File: config.mk
export PLATFORM = asap7
export DESIGN_NAME = fnd_scan_ctrl
export DESIGN_NICKNAME = d
export VERILOG_FILES = /design/src/rtl/fnd_scan_ctrl.sv
export SDC_FILE = /design/constraint.sdc
export NUM_CORES = 1
export LEC_CHECK = 0
export ABC_AREA = 1
export ABC_CLOCK_PERIOD_IN_PS = 933
export CAP_MARGIN = 10
export CORE_MARGIN = 1
export CORE_UTILIZATION = 32
export CORNER = BC
export DETAILED_ROUTE_END_ITERATION = 10
export DONT_BUFFER_PORTS = 1
export PLACE_DENSITY_LB_ADDON = 0.2
export SETUP_SLACK_MARGIN = 15.0
export SYNTH_ARGS = -nofsm -noshare
export SYNTH_HDL_FRONTEND = slang
export SYNTH_SLANG_ARGS = --single-unit
File: constraint.sdc
# times in ps, capacitances in fF
create_clock -name clk -period 933 [get_ports clk]
set_clock_uncertainty 5 [all_clocks]
set_input_delay 139.95 -clock clk [delete_from_list [all_inputs] [get_ports clk]]
set_output_delay 139.95 -clock clk [all_outputs]
set_load 2 [all_outputs]
File: src/rtl/fnd_scan_ctrl.sv
// Four-digit multiplexed 7-segment scanner for a two-pair (hh/ll) time display.
// Optional build macro: FND_LEAD_ZERO_BLANK_EN blanks the leftmost digit when it is a leading zero.
module fnd_scan_ctrl #(
    parameter int SYS_HZ  = 100_000_000,
    parameter int SCAN_HZ = 1000
) (
    input  logic       clk,
    input  logic       reset,
    input  logic [6:0] digit_h,
    input  logic [6:0] digit_l,
    input  logic       dot,
    output logic [7:0] seg,
    output logic [3:0] an
);

    localparam int PERIOD = SYS_HZ / SCAN_HZ;
    localparam int CW     = (PERIOD > 1) ? $clog2(PERIOD) : 1;
    localparam logic [CW-1:0] LAST = CW'(PERIOD - 1);

    logic [CW-1:0] cnt;
    logic          scan_tick;
    logic [1:0]    idx;
    logic          started;
    logic [6:0]    sh_h;
    logic [6:0]    sh_l;
    logic          sh_dot;

    logic [3:0]    h_tens;
    logic [3:0]    h_ones;
    logic [3:0]    l_tens;
    logic [3:0]    l_ones;
    logic [3:0]    cur_digit;
    logic [6:0]    cur_code;
    logic          cur_dp;

    // Saturate at 99, then split into {tens, ones} by repeated subtraction.
    function automatic logic [7:0] to_bcd(input logic [6:0] v);
        logic [6:0] r;
        logic [3:0] t;
        r = (v > 7'd99) ? 7'd99 : v;
        t = 4'd0;
        for (int i = 0; i < 9; i++) begin
            if (r >= 7'd10) begin
                r = r - 7'd10;
                t = t + 4'd1;
            end
        end
        return {t, r[3:0]};
    endfunction

    function automatic logic [6:0] decode(input logic [3:0] d);
        logic [6:0] s;
        case (d)
            4'd0:    s = 7'h40;
            4'd1:    s = 7'h79;
            4'd2:    s = 7'h24;
            4'd3:    s = 7'h30;
            4'd4:    s = 7'h19;
            4'd5:    s = 7'h12;
            4'd6:    s = 7'h02;
            4'd7:    s = 7'h78;
            4'd8:    s = 7'h00;
            4'd9:    s = 7'h10;
            default: s = 7'h7F;
        endcase
        return s;
    endfunction

    assign scan_tick = (cnt == LAST);

    // The first tick after reset acts as a frame start: it captures the inputs
    // and lights digit 0 without advancing the index.
    always_ff @(posedge clk or negedge reset) begin
        if (!reset) begin
            cnt     <= '0;
            idx     <= 2'd0;
            started <= 1'b0;
            sh_h    <= 7'd0;
            sh_l    <= 7'd0;
            sh_dot  <= 1'b0;
        end else begin
            cnt <= scan_tick ? '0 : cnt + 1'b1;
            if (scan_tick) begin
                started <= 1'b1;
                if (started) begin
                    idx <= idx + 2'd1;
                end
                if (!started || idx == 2'd3) begin
                    sh_h   <= digit_h;
                    sh_l   <= digit_l;
                    sh_dot <= dot;
                end
            end
        end
    end

    assign {h_tens, h_ones} = to_bcd(sh_h);
    assign {l_tens, l_ones} = to_bcd(sh_l);

    always_comb begin
        cur_digit = l_ones;
        case (idx)
            2'd0:    cur_digit = l_ones;
            2'd1:    cur_digit = l_tens;
            2'd2:    cur_digit = h_ones;
            default: cur_digit = h_tens;
        endcase
        cur_code = decode(cur_digit);
`ifdef FND_LEAD_ZERO_BLANK_EN
        if (idx == 2'd3 && h_tens == 4'd0) begin
            cur_code = 7'h7F;
        end
`endif
        cur_dp = ~((idx == 2'd2) & sh_dot);
    end

    always_ff @(posedge clk or negedge reset) begin
        if (!reset) begin
            seg <= 8'hFF;
            an  <= 4'b1111;
        end else if (started) begin
            seg <= {cur_dp, cur_code};
            an  <= ~(4'b0001 << idx);
        end
    end

endmodule

==> results of run 1 <==
metrics by stage:
| step | setup slack, ps | total power [mW] | instance area, um2 | utilization, % | std cells |
|---|---|---|---|---|---|
| final | 179 | 0.0874 | 85.9 | 34.8 | 862 |
| after global routing | 143 | 0.0909 | 85.9 | 34.8 | 862 |
| after CTS | 178 | 0.0886 | 85.9 | 34.8 | 862 |
| after detailed placement | 181 | 0.0452 | 85.0 | 34.4 | 854 |
| after global placement | 179 | 0.0452 | 85.0 | 34.4 | 854 |
| after floorplan | 244 | 0.0452 | 82.3 | - | 746 |
final cells by class:
type / count / share of cell area [%]
clock inverters: 3 / 0.560
multi-input cells: 499 / 64.0
flip-flops and latches: 47 / 20.7
tie cells: 47 / 2.39
clock buffers: 5 / 0.594
well taps: 116 / 3.94
inverters: 145 / 7.79
kinds of logic after synthesis:
group / after synthesis / synth area share (%)
buffers and inverters: 153 / 9.26
flip-flops: 47 / 22.2
AND/OR/NAND/NOR: 236 / 29.4
other: 1 / 0.0545
AO/OA/AOI/OAI: 225 / 31.5
XOR/XNOR: 38 / 7.63
state kept, by name, summed over array words and instances (netlist names):
signal and cells:
sh_h 7, cnt 17, an 4, sh_dot 1, started 1, sh_l 7, idx 2, seg 8
power by group through the flow:
stage,Clock (mW),Combinational (mW),Sequential [mW]
floorplan,0,0.00165,0.0436
finish,0.0436,0.00173,0.0421
CTS,0.0448,0.00165,0.0421
global route,0.0468,0.00196,0.0421
global placement,0,0.00165,0.0436
detailed placement,0,0.00165,0.0436
worst max path at each step:
stage                  from  endpoint  slack [ps]
global route        sh_h[6]    seg[0]         143
CTS                 sh_h[6]    seg[0]         178
detailed placement  sh_h[6]    seg[0]         181
finish              sh_h[6]    seg[0]         179
global placement    sh_h[6]    seg[0]         179
floorplan           sh_h[2]    seg[0]         244
metal layers:
metal	vias to the layer above	wire [um]	track usage, %
M1	2300	-	-
M2	3094	648	13.8
M3	160	730	11.5
M4	19	67	1.41
M5	0	12	0.654
M6	0	0	0
M7	-	0	0
critical path, delay by kind of cell (launching register included):
| kind | cells | cell delay [ps] |
|---|---|---|
| xor+xnor | 2 | 69 |
| compound gates | 18 | 315 |
| flops | 1 | 73 |
| simple gates | 13 | 233 |
| buf+inv | 3 | 33 |
synth_stat cells (3+ instances only):
cell type      n  area [um2]
AND2x2        20        1.75
OA21x2        12        1.22
AOI21x1       72        8.40
AO21x1        52        4.55
AO32x1         3       0.350
NOR2x2        10        1.46
NOR2x1        65        5.69
NOR3x1         4       0.642
AOI211x1       9        1.57
INVx2         19        1.11
NAND2x2       11        1.60
DFFASRHQNx1   47        17.8
NAND3x1       11        1.76
INVx1        124        5.42
AND4x1         5       0.510
BUFx2          5       0.365
OAI21x1       72        8.40
XOR2x2        31        4.97
XNOR2x2        5       0.802
AND3x1        31        2.71
NAND2x1       71        6.21
==> metrics.txt, run 1 <==
Post-DRT Antenna Nets=0; Pint=~57 uW; leading cell type in the layout, fill and taps excluded=INVx1; Die X=~18 um; sw frac=approximately 34%; final net count=around 760; Synth-to-Final Area Change=7.03%; CP Data Required Time=approximately 960 ps; critical path capture point type=flip-flop; Storage cell area=17.8 um2; area of the multi-input gates=55.0 um2; leakage=~54 nW; max-slew violations=0; crit start category=flip-flop; Hold Buf Count CTS=0; reg2reg start=sh_h[6]; Max-slew headroom=66.0%; Final min period=about 750 ps; Least-Margin Pin Slew=around 110 ps; post-synthesis cell count=700; crit-path max cell delay=~73 ps; Setup-failing EPs final=0; CTS root buffer=BUFx4; H-tree depth=2; most frequent cells in the layout=INVx1, OAI21x1, AOI21x1; IO Count=29; reg2reg setup slack=179 ps; pwr dens=roughly 1000 nW/um2; Seq pwr share=48.2%; post-synthesis cell type count=38; via count=5573; vias per std cell=6.47; Pre-Repair DR Iteration Count=3; CP arrival=around 780 ps; Min-Delay Startpoint=cnt[0]; TritonCTS buffer count=5; Hold Slack=around 32 ps; Clock Path Buffers=2; Starting Density=32.5%; unrepaired setup endpoints after global routing=false; PostCTS Resize Cnt=0; worst hold-check path type=reg -> reg; max-cap viol count=0; die area=318 um2; Final HPWL DP=~1.2 mm; sequential element share of the synthesized area=~22%; hold path depth=0; largest net degree at the start of global routing=48; Cell Rows=58; #FFs+latches synth=47; # fillers=roughly 1.3k; post-CTS setup buffers=0; outcome=completed; peak supply drop=between 500 and 600 uV; Peak Freq=about 1300 MHz; Reg2Reg Depth=36; global-route usage over all layers=under 10%; RR Endpoint=seg[0]; cell mode on critical path=OAI21x1; ratio of cells with drive above 1 in the final layout=between 10% and 20%; Mapped Avg Cell Area=between 0.1 and 0.15 um2; core area=247 um2; Sw Pwr=around 30 uW; Mapped Area=about 80 um2; share of power burned in combinational logic=~2%; total gr overflow=0; Syn. warnings=2; Iter 0 DRT Violations=107; ys async rst share=100%; final setup TNS=0 ps; Hold EP=cnt[0]; Worst-Skew Late Latency=~46 ps; critical path's slowest cell=DFFASRHQNx1; port bufs=0; Clk pwr share=between 40 and 50%; DRC=0; Clock transition at path regs=22 ps; Period Utilization, post-route=between 80% and 90%; CTS sink count=47; CTS tree=built; Critical Path Fanout Max=7; Wirelength per Cell=1.69 um; number of global-route vias before repair=approximately 5.1k; routability cong.=~0.54; Fin. Hold Viols=0; die height=17.8 um; first-pass GRT wire length=between 2 and 2.5 mm; Main synth FF type=DFFASRHQNx1; Total Wirelength=1.46 mm; critical path type=reg -> reg; diode count=0
Power figures use the tool's default switching activity.
==> inputs of run 2 (changes only) <==
--- a/config.mk
+++ b/config.mk
@@ -5,8 +5,8 @@
 export SDC_FILE = /design/constraint.sdc
 export NUM_CORES = 1
 export LEC_CHECK = 0
-export ABC_AREA = 1
-export ABC_CLOCK_PERIOD_IN_PS = 933
+export ABC_AREA = 0
+export ABC_CLOCK_PERIOD_IN_PS = 665
 export CAP_MARGIN = 10
 export CORE_MARGIN = 1
 export CORE_UTILIZATION = 32
==> constraint.sdc (replaced) <==
# times in ps, capacitances in fF
create_clock -name clk -period 665 [get_ports clk]
set_clock_uncertainty 5 [all_clocks]
set_input_delay 99.75 -clock clk [delete_from_list [all_inputs] [get_ports clk]]
set_output_delay 99.75 -clock clk [all_outputs]
set_load 2 [all_outputs]
==> run 2 against run 1 <==
Net effect: design area shrank 37%; via count shrank 33%; clock-buffer cell count is the same; total power grew 37%; critical path depth shrank 27; utilization shrank 0.30 points; sequential power grew 40%; die area shrank 33%; worst setup slack gained 130 ps; sequential share of layout area grew 12 points; routed wire length shrank 28%; hold slack lost 2.4 ps.
==> metrics.txt, run 2 <==
outcome=completed; Syn. warnings=2; final net count=between 400 and 500; CP Data Required Time=around 690 ps; crit start category=flip-flop; area of the multi-input gates=29.1 um2; DRC=0; total gr overflow=0; Starting Density=roughly a third; sequential element share of the synthesized area=35.0%; pwr dens=2210 nW/um2; Critical Path Fanout Max=22; leakage=between 20 and 30 nW; Mapped Avg Cell Area=0.129 um2; most numerous cell in the Yosys netlist=DFFASRHQNx1; worst setup margin=308 ps; ys async rst share=100%; most frequent cells in the layout=DFFASRHQNx1, TIEHIx1, INVx1, NAND2x1; CTS tree=built; Main synth FF type=DFFASRHQNx1; die height=about 15 um; peak supply drop=773 uV; Pre-Repair DR Iteration Count=4; CTS sink count=47; Final HPWL DP=a little over 700 um; Least-Margin Pin Slew=199 ps; port bufs=0; Worst-Skew Late Latency=45 ps; # fillers=between 700 and 800; Mapped Area=between 50 and 60 um2; Hold Buf Count CTS=0; ratio of cells with drive above 1 in the final layout=between 20% and 30%; CP arrival=about 380 ps; Wirelength per Cell=around 2.1 um; post-CTS setup buffers=0; Peak Freq=2800 MHz; number of global-route vias before repair=between 3k and 4k; H-tree depth=2; critical path capture point type=flip-flop; pre-CTS setup slack=~320 ps; reg2reg setup slack=about 310 ps; max-cap viol count=0; Storage cell area=about 18 um2; Fin. Hold Viols=0; post-synthesis cell count=between 300 and 400; IO Count=29; Reg2Reg Depth=9; Max-slew headroom=38.0%; Synth-to-Final Area Change=5.96%; cell taking the most area after synthesis=DFFASRHQNx1; unrepaired setup endpoints after global routing=false; Setup-failing EPs final=0; PostCTS Resize Cnt=0; Post-DRT Antenna Nets=0; Post-synth top cells=DFFASRHQNx1, INVx1, NAND2x1, BUFx2; Power Total=around 120 uW; diode count=0; Period Utilization, post-route=a little over half; Biggest register=cnt; Clock transition at path regs=22 ps; Cell Rows=between 40 and 50; worst hold-check path type=in -> async; vias per std cell=around 7.4; Die X=~15 um; dpl cell area=around 53 um2; TritonCTS buffer count=5; global-route usage over all layers=under 10%; max-slew violations=0; critical path type=reg -> reg; Yosys top cell area share=35.0%; routability cong.=0.526; first-pass GRT wire length=between 1.5 and 2 mm; Largest regs=cnt (17), seg (8); die area=around 210 um2; via count=around 3.8k; post-route cell area=53.9 um2; Iter 0 DRT Violations=70; CTS root buffer=BUFx4; reg2reg start=sh_l[5]; largest net degree at the start of global routing=48; Largest register FFs=17; Total Wirelength=about 1.1 mm; #FFs+latches synth=47; post-synthesis cell type count=35; RR Endpoint=seg[1]; Clock Path Buffers=2; final setup TNS=0 ps; Final min period=around 360 ps; synth top area cells=DFFASRHQNx1, OA21x2, NAND2x1; core area=about 160 um2
run 2: cell count changes after synthesis, moves of 27 or more:
cell,previous run,this run
INVx1,124,36
AOI21x1,72,3
OAI21x1,72,9
NOR2x1,65,11
AO21x1,52,16
NAND2x1,71,36
OR3x1,0,28
BUFx2,5,32
run 2: layout make-up:
class / count / share of cell area (%)
clock inverter: 2 / 0.297
multi-input combinational: 280 / 54.0
tie: 47 / 3.81
inverter: 36 / 2.92
sequential: 47 / 33.0
clock buffer: 5 / 0.946
tap: 92 / 4.97
run 2: cells by family (layout without fill, tap and decap cells):
logic type	count (synthesis)	in the layout	synth area share (%)
compound gates	100	100	22.6
xor+xnor	15	15	4.73
fa+ha+maj	4	4	1.03
buf+inv	68	43	7.68
flops	47	47	35.0
other cells	1	47	0.0859
simple gates	161	161	28.9
run 2: worst max-delay path by stage:
stage                     startpoint  endpoint  cells after the start
after floorplan               cnt[1]   cnt[16]                      9
after global placement       sh_l[5]    seg[1]                      9
after detailed placement     sh_l[5]    seg[1]                      9
after CTS                    sh_l[5]    seg[1]                      9
after global routing         sh_l[5]    seg[1]                      9
final                        sh_l[5]    seg[1]                      9
run 2: metrics by stage:
step | cells | hold WS [ps] | utilization [%]
2_1_floorplan | 442 | 32.4 | -
3_3_place_gp | 502 | 34.0 | 34.1
3_5_place_dp | 502 | 33.6 | 34.1
4_1_cts | 509 | 28.4 | 34.5
5_1_grt | 509 | 26.3 | 34.5
6_report | 509 | 29.2 | 34.5
run 2: worst max-delay path: stages, from the launching register on:
cell and delay, ps:
DFFASRHQNx1 97, INVx1 49, AO33x2 46, OR4x1 27
AOI221x1 14, OAI21x1 8, OA211x2 38, XNOR2x2 25
AND3x1 18, AO21x1 12
run 2: power breakdown:
part           leakage (nW)  total, mW  internal (mW)  switching (mW)
combinational          24.4    0.00236              0         0.00233
clock                 0.495     0.0579         0.0200          0.0379
sequential             4.77     0.0591         0.0591               0
run 2: layer usage:
metal  wire length [um]  track usage [%]
M2                  449             14.3
M7                    0                0
M5                   36             1.89
M6                    0                0
M4                   76             2.04
M3                  492             11.1
==> inputs of run 3 (changes only) <==
--- a/config.mk
+++ b/config.mk
@@ -6,7 +6,7 @@
 export NUM_CORES = 1
 export LEC_CHECK = 0
 export ABC_AREA = 0
-export ABC_CLOCK_PERIOD_IN_PS = 665
+export ABC_CLOCK_PERIOD_IN_PS = 360
 export CAP_MARGIN = 10
 export CORE_MARGIN = 1
 export CORE_UTILIZATION = 32
==> constraint.sdc (replaced) <==
# times in ps, capacitances in fF
create_clock -name clk -period 360 [get_ports clk]
set_clock_uncertainty 5 [all_clocks]
set_input_delay 54 -clock clk [delete_from_list [all_inputs] [get_ports clk]]
set_output_delay 54 -clock clk [all_outputs]
set_load 2 [all_outputs]
==> run 3 against run 2 <==
Net effect: clock power grew 110%; total power grew 98%; utilization up 1.0 points; clock-buffer cell count is the same; fmax is 8.2% higher; sequential cell count did not move; combinational power rose to 3.7 times the previous value; register-to-register slack lost 280 ps; final cell count grew 2.9%; critical path type unchanged; critical endpoint is now cnt[16].
==> metrics.txt, run 3 (synthesized netlist as in run 2, its figures left out) <==
CTS root buffer=BUFx4; Worst-Skew Late Latency=between 40 and 50 ps; die area=~210 um2; Clock Path Buffers=2; reg2reg setup slack=~30 ps; Final Core Density=about 36%; CP arrival=between 300 and 400 ps; Non-Filler Instances=524; GRT M3 Usage=a little under an eighth; leakage=roughly 32 nW; Synth-to-Final Area Change=9.08%; critical path type=reg -> reg; Largest regs=cnt (17), seg (8); routability cong.=around 0.54; Hold Slack=approximately 3.4 ps; Cell Rows=46; Post-DRT Antenna Nets=0; Least-Margin Pin Slew=~170 ps; Peak Freq=3030 MHz; critical path capture point type=flip-flop; TritonCTS buffer count=5; post-CTS setup buffers=0; Pre-Repair DR Iteration Count=6; core area=around 160 um2; Final HPWL DP=735 um; vias per std cell=7.11; first-pass GRT wire length=between 1.5 and 2 mm; Total Wirelength=1.05 mm; CP Data Required Time=a little under 400 ps; Setup-failing EPs final=0; Fin. Hold Viols=0; Hold Buf Count CTS=1; Cells after DPL=515; pwr dens=4260 nW/um2; Biggest register=cnt; final setup TNS=0 ps; Clock transition at path regs=~23 ps; ratio of cells with drive above 1 in the final layout=about 28%; Iter 0 DRT Violations=86; Final min period=330 ps; die height=between 10 and 15 um; Starting Density=approximately a third; via count=between 3k and 4k; PostCTS Resize Cnt=0; post-route cell area=between 50 and 60 um2; DRC=0; port bufs=0; number of global-route vias before repair=about 3.3k; worst setup margin=between 20 and 30 ps; layer with the highest usage=M2; peak supply drop=approximately 1600 uV; Die X=14.6 um; max-slew violations=0; CTS tree=built; largest net degree at the start of global routing=48; CTS sink count=between 40 and 50; final net count=around 450; total gr overflow=0; dpl cell area=between 50 and 60 um2; global-route usage over all layers=6.08%; Critical Path Fanout Max=5; most frequent cells in the layout=DFFASRHQNx1, TIEHIx1, INVx1, NAND2x1; Period Utilization, post-route=91.7%; diode count=0; Power Total=about 240 uW; unrepaired setup endpoints after global routing=false; H-tree depth=2; worst hold-check path type=in -> reg; M4 Track Usage GR=1.70%; max-cap viol count=0; pre-CTS setup slack=between 30 and 40 ps; GR Util M2=between 10% and 20%; crit start category=flip-flop; Wirelength per Cell=around 2.0 um; IO Count=29; Largest register FFs=17; outcome=completed; Max-slew headroom=a little under half
==> run 3: changes by cell type in the layout (fill, tap and decap cells not counted), sizes merged <==
cell,delta
BUF,+14
CKINVDC,+1
==> run 3: where the power goes <==
group / switching (mW) / total [mW] / internal, mW
Combinational: 0.00848 / 0.00871 / 0.000205
Clock: 0.0772 / 0.119 / 0.0413
Sequential: 0 / 0.109 / 0.109
Total: 0.0857 / 0.236 / 0.151
==> run 3: worst paths after layout <==
check | startpoint | cells after the start | endpoint
max | cnt[0] | 9 | cnt[16]
min | digit_l[1] | 1 | sh_l[1]
max reg2reg | cnt[0] | 9 | cnt[16]
min reg2reg | seg[2] | 1 | seg[2]
max in group asynchronous | reset | 1 | an[0]
min in group asynchronous | reset | 1 | cnt[12]
==> run 3: final cells by class <==
class,instances,area (um2)
clock buffers,5,0.510
flip-flops and latches,47,17.8
well taps,92,2.68
repair buffers,14,1.21
multi-input cells,280,29.1
tie cells,47,2.06
clock inverters,3,0.539
fillers,788,101
inverters,36,1.57
==> run 3: critical path, cell delays in order, from the launching register on <==
cell and delay [ps]:
DFFASRHQNx1 57, OR5x1 45, OR3x2 34, OR4x1 34
OR2x2 24, OR3x1 30, OR3x1 28, OR2x2 21
XOR2x2 25, AND2x4 13
==> run 3: per-layer routing <==
layer | share of wire [%] | vias up | wire length [um]
M1 | - | 1429 | -
M2 | 42 | 2089 | 437
M3 | 47 | 183 | 496
M6 | 0 | 0 | 0
M4 | 7.2 | 27 | 75
M7 | 0 | - | 0
M5 | 3.3 | 0 | 35
